--- src/rtl/data_enc_if.sv ---
// Command/codeword bus between a command source and the data_enc Hamming(14,10) encoder.
interface data_enc_if #(
    parameter int data_l = 14,
    parameter int cmd_l  = 4
);
    logic              cmd_valid;
    logic              cmd_ready;
    logic [1:0]        mode;
    logic [cmd_l-1:0]  speed_cmd;
    logic [cmd_l-1:0]  dir_cmd;
    logic [data_l-1:0] data;
    logic              avl;
    logic [7:0]        tx_cnt;

    modport master (
        output cmd_valid, mode, speed_cmd, dir_cmd,
        input  cmd_ready, data, avl, tx_cnt
    );

    modport slave (
        input  cmd_valid, mode, speed_cmd, dir_cmd,
        output cmd_ready, data, avl, tx_cnt
    );
endinterface

--- src/rtl/data_enc.sv ---
// Transmit-side command encoder: packs mode/speed/dir, Hamming(14,10) encodes, enforces a frame gap
// and periodically refreshes the last command. Optional macro FAULT_INJ_EN adds single-bit error injection.
module data_enc #(
    parameter int data_l      = 14,
    parameter int cmd_l       = 4,
    parameter int GAP_CYC     = 4,
    parameter int REFRESH_CYC = 1000
) (
    input  logic       clk,
    input  logic       rst,
    data_enc_if.slave  bus
`ifdef FAULT_INJ_EN
    ,
    input  logic       inj_en,
    input  logic [3:0] inj_pos
`endif
);

    localparam int PAY_W = 2 + 2 * cmd_l;
    localparam int GW    = $clog2(GAP_CYC + 2);
    localparam int RW    = $clog2(REFRESH_CYC + 2);
    localparam logic [GW-1:0] GAP_LAST = GW'(GAP_CYC);
    localparam logic [RW-1:0] REF_LAST = RW'(REFRESH_CYC - 1);
    localparam bit REF_EN = (REFRESH_CYC > 0);

    typedef enum logic {IDLE, GAP} state_t;

    state_t            state;
    logic [PAY_W-1:0]  payload;
    logic              has_cmd;
    logic [RW-1:0]     ref_cnt;
    logic [GW-1:0]     gap_cnt;
    logic [data_l-1:0] data_r;
    logic              avl_r;
    logic [7:0]        tx_cnt_r;

    logic [PAY_W-1:0]  new_p;
    logic              refresh_due;
    logic              launch;
    logic [PAY_W-1:0]  launch_p;
    logic [data_l-1:0] inj_mask;

    // Codeword position k lives in c[k-1]; parity at positions 1,2,4,8, even parity.
    function automatic logic [data_l-1:0] enc(input logic [PAY_W-1:0] p);
        logic [data_l-1:0] c;
        c     = '0;
        c[2]  = p[0];
        c[4]  = p[1];
        c[5]  = p[2];
        c[6]  = p[3];
        c[8]  = p[4];
        c[9]  = p[5];
        c[10] = p[6];
        c[11] = p[7];
        c[12] = p[8];
        c[13] = p[9];
        c[0]  = c[2] ^ c[4] ^ c[6] ^ c[8] ^ c[10] ^ c[12];
        c[1]  = c[2] ^ c[5] ^ c[6] ^ c[9] ^ c[10] ^ c[13];
        c[3]  = c[4] ^ c[5] ^ c[6] ^ c[11] ^ c[12] ^ c[13];
        c[7]  = c[8] ^ c[9] ^ c[10] ^ c[11] ^ c[12] ^ c[13];
        return c;
    endfunction

    assign new_p       = {bus.dir_cmd, bus.speed_cmd, bus.mode};
    assign refresh_due = REF_EN && has_cmd && (ref_cnt == REF_LAST);
    // A new command takes priority over a refresh expiring in the same cycle.
    assign launch      = (state == IDLE) && (bus.cmd_valid || refresh_due);
    assign launch_p    = bus.cmd_valid ? new_p : payload;

    always_comb begin
        inj_mask = '0;
`ifdef FAULT_INJ_EN
        if (inj_en && (inj_pos <= 4'd13))
            inj_mask[inj_pos] = 1'b1;
`endif
    end

    always_ff @(posedge clk or posedge rst) begin
        if (rst) begin
            state    <= IDLE;
            payload  <= '0;
            has_cmd  <= 1'b0;
            ref_cnt  <= '0;
            gap_cnt  <= '0;
            data_r   <= '0;
            avl_r    <= 1'b0;
            tx_cnt_r <= 8'd0;
        end else begin
            avl_r <= 1'b0;
            case (state)
                IDLE: begin
                    if (launch) begin
                        payload  <= launch_p;
                        has_cmd  <= 1'b1;
                        data_r   <= enc(launch_p) ^ inj_mask;
                        avl_r    <= 1'b1;
                        tx_cnt_r <= tx_cnt_r + 8'd1;
                        ref_cnt  <= '0;
                        gap_cnt  <= '0;
                        state    <= GAP;
                    end else if (REF_EN && has_cmd) begin
                        ref_cnt <= ref_cnt + 1'b1;
                    end
                end
                GAP: begin
                    if (gap_cnt == GAP_LAST)
                        state <= IDLE;
                    else
                        gap_cnt <= gap_cnt + 1'b1;
                end
                default: state <= IDLE;
            endcase
        end
    end

    assign bus.cmd_ready = (state == IDLE);
    assign bus.data      = data_r;
    assign bus.avl       = avl_r;
    assign bus.tx_cnt    = tx_cnt_r;

endmodule
--- src/flat_wrapper.sv ---
// flat-port wrapper written by rule: the top's interface ports become plain ports
module data_enc_flat 
#(
    parameter int data_l      = 14,
    parameter int cmd_l       = 4,
    parameter int GAP_CYC     = 4,
    parameter int REFRESH_CYC = 1000
)
  (clk, rst, bus_cmd_valid, bus_mode, bus_speed_cmd, bus_dir_cmd, bus_cmd_ready, bus_data, bus_avl, bus_tx_cnt);
  data_enc_if #(.data_l(data_l), .cmd_l(cmd_l)) bus_i ();
  input  logic clk;
  input  logic rst;
  input wire logic [$bits(bus_i.cmd_valid)-1:0] bus_cmd_valid;
  input wire logic [$bits(bus_i.mode)-1:0] bus_mode;
  input wire logic [$bits(bus_i.speed_cmd)-1:0] bus_speed_cmd;
  input wire logic [$bits(bus_i.dir_cmd)-1:0] bus_dir_cmd;
  output wire logic [$bits(bus_i.cmd_ready)-1:0] bus_cmd_ready;
  output wire logic [$bits(bus_i.data)-1:0] bus_data;
  output wire logic [$bits(bus_i.avl)-1:0] bus_avl;
  output wire logic [$bits(bus_i.tx_cnt)-1:0] bus_tx_cnt;
  assign bus_i.cmd_valid = bus_cmd_valid;
  assign bus_i.mode = bus_mode;
  assign bus_i.speed_cmd = bus_speed_cmd;
  assign bus_i.dir_cmd = bus_dir_cmd;
  assign bus_cmd_ready = bus_i.cmd_ready;
  assign bus_data = bus_i.data;
  assign bus_avl = bus_i.avl;
  assign bus_tx_cnt = bus_i.tx_cnt;
  data_enc #(.data_l(data_l), .cmd_l(cmd_l), .GAP_CYC(GAP_CYC), .REFRESH_CYC(REFRESH_CYC)) u_core (.clk(clk), .rst(rst), .bus(bus_i));
endmodule
--- config.mk ---
export PLATFORM = asap7
export DESIGN_NAME = data_enc_flat
export DESIGN_NICKNAME = d
export VERILOG_FILES = /design/src/rtl/data_enc_if.sv /design/src/rtl/data_enc.sv /design/src/flat_wrapper.sv
export SDC_FILE = /design/constraint.sdc
export NUM_CORES = 1
export LEC_CHECK = 0
export CAP_MARGIN = 25
export CORE_MARGIN = 1.2
export CORE_UTILIZATION = 67
export CORNER = TC
export DETAILED_ROUTE_END_ITERATION = 12
export DONT_BUFFER_PORTS = 1
export PLACE_DENSITY = 0.86
export SETUP_SLACK_MARGIN = 10.0
export SLEW_MARGIN = 20
export SYNTH_ARGS = -nofsm -noshare
export SYNTH_HDL_FRONTEND = slang
export SYNTH_SLANG_ARGS = --single-unit
--- constraint.sdc ---
# times in ps, capacitances in fF
create_clock -name clk -period 615 [get_ports clk]
set_input_delay 30.75 -clock clk [delete_from_list [all_inputs] [get_ports clk]]
set_output_delay 30.75 -clock clk [all_outputs]
set_load 5 [all_outputs]
==> reports/qor.txt, run 1 <==
status: complete, no violations
leak pwr: 22.6 nW
Worst Clk Skew: 4.93 ps
Clock Sinks: 38
most frequent cell after synthesis: DFFASRHQNx1
sequential share of power: 35.3%
internal cell power: 0.225 mW
WP data required: 649 ps
area leader, netlist: DFFASRHQNx1
CP peak stage delay: 122 ps
DRC viols: 0
Final GP Congestion: 0.523
final wirelength: 478 um
final slew viol count: 0
total track usage: 7.46%
final hold vios: 0
Post-DRT Antenna Nets: 0
hpwl dp: 362 um
core area: 43.4 um^2
critical path endpoint category: flip-flop
Synth async-reset ratio: 100%
fin util: 81.6%
Initial Utilization: 70.9%
final net count: 275
post-cts sizing count: 0
Root Buffer: BUFx2
fill count: 206
Hold Slack: 5.91 ps
flops & latches, synth: 38
clock latency on the worst-skew pair: 53 ps
Final setup violation count: 0
CTS buffer count: 5
share of layout cells above drive strength 1: 33.6%
relative slew slack: 56.0%
Yosys top cell area share: 46.8%
CP max FO: 18
slowest library cell on the worst path: DFFASRHQNx1
number of global-route vias before repair: 1766
CTS clk-pin slew, worst paths: 35 ps
final critical-path share of the clock period: 64.8%
setup TNS after final layout: 0 ps
top_reg_cell synth: DFFASRHQNx1
synth unique cells: 22
drt first pass iters: 2
Setup CP Type: reg -> reg
Worst Tran Pin Value: 141 ps
pin count of the biggest net entering global routing: 39
Syn Std Cell Area: 30.8 um^2
die area: 84.2 um^2
CTS tree: done
top cells by area, synth: DFFASRHQNx1 (47%), XNOR2x2 (14%), AO21x1 (5.4%), AND2x2 (5.1%), INVx1 (4.5%)
# hold bufs at CTS: 16
routed len/inst: 1.54 um
logic gate share of total power: 52.7%
most instantiated cells after synthesis: DFFASRHQNx1 (38), INVx1 (32), XNOR2x2 (27), AO21x1 (19), AND2x2 (18)
synth warn: 1
minimum clock period: 398 ps
die width: 9.18 um
Psw: 0.148 mW
Initial DRC Count: 64
I/O Buffers: 0
register area: 14.4 um^2
Syn Area/Cell: 0.149 um^2
Sw Share: 39.7%
row count: 24
H-tree depth: 2
routed vias: 1840
P&R area growth vs syn: 15.0%
Ant. Diodes: 0
Max-Cap Viols: 0
overall power: 0.373 mW
VDD IR-drop max: 0.00246 V
grt total ovfl: 0
crit path launch type: flip-flop
Fmax: 2510 MHz
unrepaired setup endpoints after global routing: no
first-pass GRT wire length: 801 um
HP Class: in -> reg
via density per instance: 5.94
pwr dens: 10500 nW/um^2
Post-CTS Setup Inserts: 0
die span in y: 9.18 um
area of the multi-input gates: 14.3 um^2
Cells after Synth: 206
I/O Pins: 37
Worst EP arrival: 432 ps
clock power share: 12.0%
Clock Path Buffers: 2
sequential share of the synthesized area: 46.8%
Critical Path, Cell by Cell: AND2x2 > AOI21x1 > OR5x1 > OR4x1 > XNOR2x1
==> path summary, 6_finish.rpt <==
| path | startpoint | endpoint | slack (ps) | cells after the start |
|---|---|---|---|---|
| worst max register to register | u_core.state | u_core.bus.tx_cnt[7] | 217 | 5 |
| worst min register to register | u_core.gap_cnt[2] | u_core.gap_cnt[2] | 54 | 1 |
| worst max-delay path | u_core.state | u_core.bus.tx_cnt[7] | 217 | 5 |
| min in group asynchronous | rst | u_core.bus.tx_cnt[7] | 9 | 3 |
| worst min-delay path | bus_cmd_valid | u_core.bus.data[9] | 6 | 3 |
| max in group asynchronous | rst | u_core.bus.data[5] | 570 | 3 |
==> registers in the layout, summed over array words and instances, names as in the netlist <==
| signal | flops |
|---|---|
| u_core.bus.tx_cnt | 8 |
| u_core.ref_cnt | 10 |
| u_core.gap_cnt | 3 |
| u_core.bus.avl | 1 |
| u_core.state | 1 |
| u_core.has_cmd | 1 |
| u_core.bus.data | 14 |
==> worst max-delay path: cells and delay by family, from the launching register on <==
family / cells / cell delay [ps]
xor gates and xnor gates: 1 / 15
DFF: 1 / 122
AOI/OAI and AO/OA: 1 / 55
and+or+nand+nor: 3 / 185
==> metrics by stage <==
step,worst slack [ps],instance area (um^2),instances
final,217,35.4,310
after global routing,200,35.4,310
after CTS,217,35.4,310
after detailed placement,217,33.4,287
after global placement,192,33.3,286
after floorplan,290,32.4,243
==> layout make-up <==
cell class / instances / share of cell area [%]
clock buffers: 7 / 2.18
inverters: 32 / 3.96
multi-input cells: 129 / 40.5
flip-flops and latches: 38 / 40.7
well taps: 48 / 3.96
tie cells: 38 / 4.70
repair buffers: 18 / 3.96
==> placed cells by master (no fill, tap or decap) <==
| cell type | instances |
|---|---|
| DFFASRHQNx1 | 38 |
| TIEHIx1 | 38 |
| INVx1 | 32 |
| XNOR2x2 | 27 |
| BUFx2 | 21 |
| AO21x1 | 19 |
| AND2x2 | 18 |
| NOR2x1 | 10 |
| OAI21x1 | 8 |
| NAND2x1 | 8 |
| OA21x2 | 8 |
| AND3x1 | 6 |
| OR3x1 | 5 |
| XOR2x2 | 5 |
| OR2x2 | 5 |
| OR4x1 | 4 |
| XNOR2x1 | 2 |
| BUFx10 | 2 |
| AND5x1 | 1 |
| AOI21x1 | 1 |
| OR5x1 | 1 |
| OAI22x1 | 1 |
| BUFx6f | 1 |
| BUFx3 | 1 |
==> layer usage <==
layer / vias up / GRT usage (%) / routed length (um)
M7: - / 0 / 0
M6: 0 / 0 / 0
M5: 0 / 2.37 / 18
M4: 22 / 4.38 / 57
M3: 99 / 14.9 / 241
M2: 1007 / 14.8 / 160
M1: 712 / - / -
==> cell families (layout without fill, tap and decap cells) <==
kind of cell | count (synthesis) | after routing | share of synthesized area, %
XOR/XNOR | 34 | 34 | 17.8
AND/OR/NAND/NOR | 58 | 58 | 16.9
buffers and inverters | 38 | 57 | 6.44
AO/OA/AOI/OAI | 37 | 37 | 11.9
other | 1 | 38 | 0.142
flip-flops | 38 | 38 | 46.8
==> power groups by stage <==
| stage | Combinational (mW) | Clock [mW] | Sequential [mW] |
|---|---|---|---|
| 2_1_floorplan | 0.183 | 0 | 0.128 |
| 4_1_cts | 0.197 | 0.0451 | 0.132 |
| 3_3_place_gp | 0.185 | 0 | 0.134 |
| 5_1_grt | 0.205 | 0.0474 | 0.134 |
| 6_report | 0.197 | 0.0448 | 0.132 |
| 3_5_place_dp | 0.188 | 0 | 0.134 |
Note: power is estimated with default switching activity, not from simulation.
==> run 2, diff against run 1 <==
--- a/config.mk
+++ b/config.mk
@@ -7,11 +7,11 @@
 export LEC_CHECK = 0
 export CAP_MARGIN = 25
 export CORE_MARGIN = 1.2
-export CORE_UTILIZATION = 67
+export CORE_UTILIZATION = 63
 export CORNER = TC
 export DETAILED_ROUTE_END_ITERATION = 12
 export DONT_BUFFER_PORTS = 1
-export PLACE_DENSITY = 0.86
+export PLACE_DENSITY = 0.81
 export SETUP_SLACK_MARGIN = 10.0
 export SLEW_MARGIN = 20
 export SYNTH_ARGS = -nofsm -noshare
==> constraint.sdc (replaced) <==
# times in ps, capacitances in fF
create_clock -name clk -period 400 [get_ports clk]
set_input_delay 20 -clock clk [delete_from_list [all_inputs] [get_ports clk]]
set_output_delay 20 -clock clk [all_outputs]
set_load 5 [all_outputs]
==> run 2 against run 1 <==
Effect of this change:
- setup slack got worse by 130 ps
- critical path depth increased by 1
- sequential share of layout area decreased by 1.1 points
- highest routed layer unchanged
- combinational power increased by 59%
- critical endpoint is now u_core.ref_cnt[7]
==> reports/qor.txt, run 2 (same netlist as run 1, synthesis figures left out) <==
pin count of the biggest net entering global routing: 39 (unchanged)
final critical-path share of the clock period: 78.8% (was 64.8%)
VDD IR-drop max: 0.00339 V (was 0.00246 V)
CTS buffer count: 5 (unchanged)
Initial Utilization: 66.0% (was 70.9%)
status: complete, no violations (unchanged)
HP Class: in -> reg (unchanged)
Clock Path Buffers: 2 (unchanged)
drt first pass iters: 4 (was 2)
Clock Sinks: 38 (unchanged)
first-pass GRT wire length: 853 um (was 801 um)
hpwl dp: 357 um (was 362 um)
minimum clock period: 315 ps (was 398 ps)
Max-Cap Viols: 0 (unchanged)
routed len/inst: 1.56 um (was 1.54 um)
Root Buffer: BUFx2 (unchanged)
grt total ovfl: 0 (unchanged)
Final setup violation count: 0 (unchanged)
Critical Path, Cell by Cell: BUFx3 > OAI21x1 > OR4x1 > OR3x1 > XOR2x2 > AND2x2 (was AND2x2 > AOI21x1 > OR5x1 > OR4x1 > XNOR2x1)
slowest library cell on the worst path: DFFASRHQNx1 (unchanged)
core area: 46.7 um^2 (was 43.4 um^2)
via density per instance: 5.94 (about the same)
Post-DRT Antenna Nets: 0 (unchanged)
die area: 88.2 um^2 (was 84.2 um^2)
pwr dens: 16000 nW/um^2 (was 10500 nW/um^2)
Initial DRC Count: 23 (was 64)
CP peak stage delay: 68 ps (was 122 ps)
CTS tree: done (unchanged)
Hold EP: u_core.bus.data[12] (was u_core.bus.data[9])
M4 WL post-DR: 57 um (unchanged)
min-delay src: bus_dir_cmd[2] (was bus_cmd_valid)
H-tree depth: 2 (unchanged)
max FFs per register: 14 (unchanged)
wire length on M2: 169 um (was 160 um)
clock latency on the worst-skew pair: 53 ps (about the same)
Bufs and invs on worst path: 1 (was 0)
fin util: 77.9% (was 81.6%)
P&R area growth vs syn: 18.0% (was 15.0%)
most frequent cells in the layout: DFFASRHQNx1 (38), TIEHIx1 (38), INVx1 (32), BUFx2 (32), XNOR2x2 (27) (was DFFASRHQNx1 (38), TIEHIx1 (38), INVx1 (32), XNOR2x2 (27), BUFx2 (21))
leak pwr: 23.4 nW (was 22.6 nW)
Reg2Reg Depth: 6 (was 5)
routed vias: 1929 (was 1840)
Final GP Congestion: 0.530 (was 0.523)
FF-to-FF Start: u_core.state (unchanged)
Post-CTS Setup Inserts: 0 (unchanged)
WP data required: 437 ps (was 649 ps)
Worst EP arrival: 352 ps (was 432 ps)
critical path endpoint category: flip-flop (unchanged)
number of global-route vias before repair: 1871 (was 1766)
Setup CP Type: reg -> reg (unchanged)
hold path depth: 5 (was 3)
relative slew slack: 63.9% (was 56.0%)
CP max FO: 9 (was 18)
final net count: 287 (was 275)
Worst Tran Pin Value: 115 ps (was 141 ps)
row count: 25 (was 24)
setup TNS after final layout: 0 ps (unchanged)
Fmax: 3170 MHz (was 2510 MHz)
Worst R2R Setup Slack: 85 ps (was 217 ps)
final wirelength: 508 um (was 478 um)
Worst Clk Skew: 5.11 ps (was 4.93 ps)
Critical R2R Capture: u_core.ref_cnt[7] (was u_core.bus.tx_cnt[7])
Crit path max-delay family: simple AND/OR/NAND/NOR gates (unchanged)
die span in y: 9.39 um (was 9.18 um)
CTS clk-pin slew, worst paths: 36 ps (was 35 ps)
total track usage: 7.54% (was 7.46%)
die width: 9.39 um (was 9.18 um)
I/O Pins: 37 (unchanged)
Ant. Diodes: 0 (unchanged)
final slew viol count: 0 (unchanged)
DRC viols: 0 (unchanged)
crit path launch type: flip-flop (unchanged)
unrepaired setup endpoints after global routing: no (unchanged)
M3 Wirelength: 261 um (was 241 um)
share of layout cells above drive strength 1: 36.7% (was 33.6%)
I/O Buffers: 0 (unchanged)
final hold vios: 0 (unchanged)
==> run 2: how the worst max path moves through the flow <==
stage / start / endpoint / slack (ps) / cells past startpoint
6_report: u_core.state / u_core.ref_cnt[7] / 85 / 6
4_1_cts: u_core.state / u_core.ref_cnt[7] / 87 / 6
2_1_floorplan: u_core.state / u_core.bus.tx_cnt[7] / 75 / 6
5_1_grt: u_core.state / u_core.ref_cnt[7] / 78 / 6
3_5_place_dp: u_core.state / u_core.ref_cnt[7] / 93 / 6
3_3_place_gp: u_core.state / u_core.ref_cnt[7] / 98 / 6
==> run 2: report_power, final <==
group          switching [mW]  internal [mW]  total [mW]
logic                   0.156          0.158       0.314
clock network          0.0374         0.0327      0.0702
registers              0.0391          0.157       0.196
total                   0.233          0.347       0.580
==> run 2: through the flow <==
stage / setup slack (ps) / cell area, um^2 / power, mW / hold WS, ps / instances
2_1_floorplan: 75.4 / 32.4 / 0.478 / 27.9 / 243
3_3_place_gp: 98.4 / 33.5 / 0.494 / 28.2 / 290
3_5_place_dp: 93.3 / 33.5 / 0.497 / 28.4 / 290
4_1_cts: 87.1 / 36.3 / 0.580 / 9.83 / 325
5_1_grt: 78.0 / 36.3 / 0.600 / 10.1 / 325
6_report: 85.0 / 36.3 / 0.580 / 10.7 / 325
==> run 2: final cells by class <==
cell class / count / area, um^2
flip-flops and latches: 38 / 14.4
clock inverters: 1 / 0.0875
multi-input cells: 129 / 14.3
fillers: 246 / 10.3
well taps: 50 / 1.46
clock buffers: 7 / 0.744
inverters: 32 / 1.40
repair buffers: 30 / 2.23
tie cells: 38 / 1.66
==> run 2: per-layer routing <==
| layer | global-route usage [%] | share of wire, % | vias up |
|---|---|---|---|
| M7 | 0 | 0 | - |
| M6 | 0 | 0 | 0 |
| M5 | 2.26 | 3.9 | 0 |
| M4 | 3.33 | 11 | 26 |
| M3 | 15.9 | 51 | 125 |
| M2 | 15.3 | 33 | 1043 |
| M1 | - | - | 735 |
==> run 2: worst register-to-register path, delay by kind of cell, from the launching register on <==
family / cells / stage delay (ps)
AND/OR/NAND/NOR: 3 / 123
AO/OA/AOI/OAI: 1 / 31
XOR/XNOR: 1 / 39
flip-flops: 1 / 68
buffers and inverters: 1 / 40
==> run 2: what timing repair did <==
action / in CTS / in global routing
hold endpoints to repair: 48 / 0
hold buffers: 27 / 0
gates resized for setup: 0 / 0
==> run 3, diff against run 2 <==
==> constraint.sdc (replaced) <==
# times in ps, capacitances in fF
create_clock -name clk -period 300 [get_ports clk]
set_input_delay 15 -clock clk [delete_from_list [all_inputs] [get_ports clk]]
set_output_delay 15 -clock clk [all_outputs]
set_load 5 [all_outputs]
==> run 3 against run 2 <==
Effect of this change:
- core utilization increased by 2.4 points
- clock power increased by 9.0%
- cell area rose by 3.1%
- sequential cell count unchanged
- total power rose by 34%
- die area did not move
- non-clock buffer count is 12 higher
- critical path type unchanged
- largest power group unchanged
- clock-buffer cell count is 2 lower
==> reports/qor.txt, run 3 (same netlist as run 1, synthesis figures left out) <==
total track usage: 8.20% (was 7.54%)
WP data required: 341 ps (was 437 ps)
hpwl dp: 385 um (was 357 um)
CTS tree: done (unchanged)
HP Class: in -> reg (unchanged)
DRC viols: 0 (unchanged)
Reg2Reg Depth: 7 (was 6)
Worst Clk Skew: 6.58 ps (was 5.11 ps)
minimum clock period: 285 ps (was 315 ps)
die area: 88.2 um^2 (unchanged)
final wirelength: 550 um (was 508 um)
die width: 9.39 um (unchanged)
Clock Sinks: 38 (unchanged)
Max-Cap Viols: 0 (unchanged)
Worst EP arrival: 326 ps (was 352 ps)
unrepaired setup endpoints after global routing: no (unchanged)
Fmax: 3510 MHz (was 3170 MHz)
I/O Buffers: 0 (unchanged)
core area: 46.7 um^2 (unchanged)
die span in y: 9.39 um (unchanged)
Ant. Diodes: 0 (unchanged)
Critical R2R Capture: u_core.bus.tx_cnt[3] (was u_core.ref_cnt[7])
register area: 14.4 um^2 (unchanged)
CTS buffer count: 5 (unchanged)
number of global-route vias before repair: 1981 (was 1871)
Post-DRT Antenna Nets: 0 (unchanged)
final hold vios: 0 (unchanged)
Worst R2R Setup Slack: 15 ps (was 85 ps)
Worst Tran Pin Value: 113 ps (was 115 ps)
VDD IR-drop max: 0.00388 V (was 0.00339 V)
Initial DRC Count: 32 (was 23)
max FFs per register: 14 (unchanged)
setup TNS after final layout: 0 ps (unchanged)
I/O Pins: 37 (unchanged)
Initial Utilization: 66.0% (unchanged)
Root Buffer: BUFx2 (unchanged)
pre-CTS setup slack: 17.1 ps (was 93.3 ps)
row count: 25 (unchanged)
Hold EP: u_core.state (was u_core.bus.data[12])
Setup CP Type: reg -> reg (unchanged)
grt total ovfl: 0 (unchanged)
Clock Path Buffers: 2 (unchanged)
CP max FO: 23 (was 9)
routed vias: 2066 (was 1929)
final net count: 299 (was 287)
CTS clk-pin slew, worst paths: 39 ps (was 36 ps)
drt first pass iters: 2 (was 4)
Final GP Congestion: 0.524 (was 0.530)
via density per instance: 6.13 (was 5.94)
status: complete, no violations (unchanged)
fill count: 209 (was 246)
Final setup violation count: 0 (unchanged)
critical path endpoint category: flip-flop (unchanged)
Critical Path, Cell by Cell: OR4x1 > NOR2x1 > AOI21x1 > BUFx6f > OR3x1 > OR2x2 > XNOR2x2 (was BUFx3 > OAI21x1 > OR4x1 > OR3x1 > XOR2x2 > AND2x2)
first-pass GRT wire length: 909 um (was 853 um)
fin util: 80.3% (was 77.9%)
FF-to-FF Start: u_core.ref_cnt[8] (was u_core.state)
min-delay src: bus_cmd_valid (was bus_dir_cmd[2])
relative slew slack: 64.8% (was 63.9%)
overall power: 0.777 mW (was 0.580 mW)
slowest library cell on the worst path: DFFASRHQNx1 (unchanged)
pin count of the biggest net entering global routing: 39 (unchanged)
crit path launch type: flip-flop (unchanged)
pwr dens: 20700 nW/um^2 (was 16000 nW/um^2)
P&R area growth vs syn: 21.7% (was 18.0%)
CP peak stage delay: 68 ps (about the same)
share of layout cells above drive strength 1: 40.1% (was 36.7%)
final critical-path share of the clock period: 94.9% (was 78.8%)
clock latency on the worst-skew pair: 56 ps (was 53 ps)
routed len/inst: 1.63 um (was 1.56 um)
leak pwr: 25.4 nW (was 23.4 nW)
hold path depth: 4 (was 5)
H-tree depth: 2 (unchanged)
final slew viol count: 0 (unchanged)
most frequent cells in the layout: DFFASRHQNx1 (38), TIEHIx1 (38), BUFx2 (32), INVx1 (31), XNOR2x2 (27) (was DFFASRHQNx1 (38), TIEHIx1 (38), INVx1 (32), BUFx2 (32), XNOR2x2 (27))
final worst slack: 15.2 ps (was 85.0 ps)
area of the multi-input gates: 14.6 um^2 (was 14.3 um^2)
## run 3: cell count changes in the layout (fill, tap and decap cells not counted), sizes merged
cell / delta
INV: +2
BUF: +10
## run 3: final cells by class
| type | instances | area share [%] |
|---|---|---|
| sequential | 38 | 38.4 |
| clock buffer | 5 | 0.973 |
| inverter | 32 | 3.77 |
| multi-input combinational | 129 | 38.9 |
| tap | 50 | 3.89 |
| clock inverter | 3 | 0.661 |
| timing repair buffer | 42 | 8.91 |
| tie | 38 | 4.44 |
## run 3: power by group
group | internal, mW | switching [mW]
clock network | 0.0220 | 0.0545
logic | 0.225 | 0.217
registers | 0.209 | 0.0497
## run 3: worst max-delay path by stage
stage	from	to	depth (start not counted)
after detailed placement	u_core.ref_cnt[8]	u_core.bus.tx_cnt[3]	7
after global placement	u_core.ref_cnt[8]	u_core.bus.tx_cnt[3]	7
after global routing	u_core.ref_cnt[5]	u_core.bus.tx_cnt[3]	7
final	u_core.ref_cnt[8]	u_core.bus.tx_cnt[3]	7
after floorplan	u_core.state	u_core.bus.tx_cnt[7]	7
after CTS	u_core.ref_cnt[8]	u_core.bus.tx_cnt[3]	7
## run 3: layer usage
metal	vias to the layer above	global-route usage, %	routed length, um
M2	1119	16.4	172
M6	0	0	0
M1	762	-	-
M3	160	16.9	277
M5	0	2.70	22
M4	25	3.98	77
M7	-	0	0
## run 3: through the flow
stage,hold slack [ps],instances,area [um^2]
after CTS,0.0797,335,37.3
final,2.33,337,37.5
after global routing,1.37,337,37.5
after global placement,23.1,299,34.6
after detailed placement,23.4,299,34.6
after floorplan,22.9,243,32.7
## run 3: what timing repair did
action / CTS / global route
setup buffers: 1 / 2
endpoints found under the setup margin: 1 / 2
hold buffers: 27 / 0
cloned: 0 / 0
endpoints found under the hold margin: 48 / 0
pin swaps: 0 / 1
resized for setup: 0 / 1
## run 3: worst max-delay path: cells and delay by family, from the launching register on
family          cells  cell delay (ps)
xor+xnor            1               28
flops               1               68
simple gates        4              126
buf+inv             1               30
compound gates      1               17
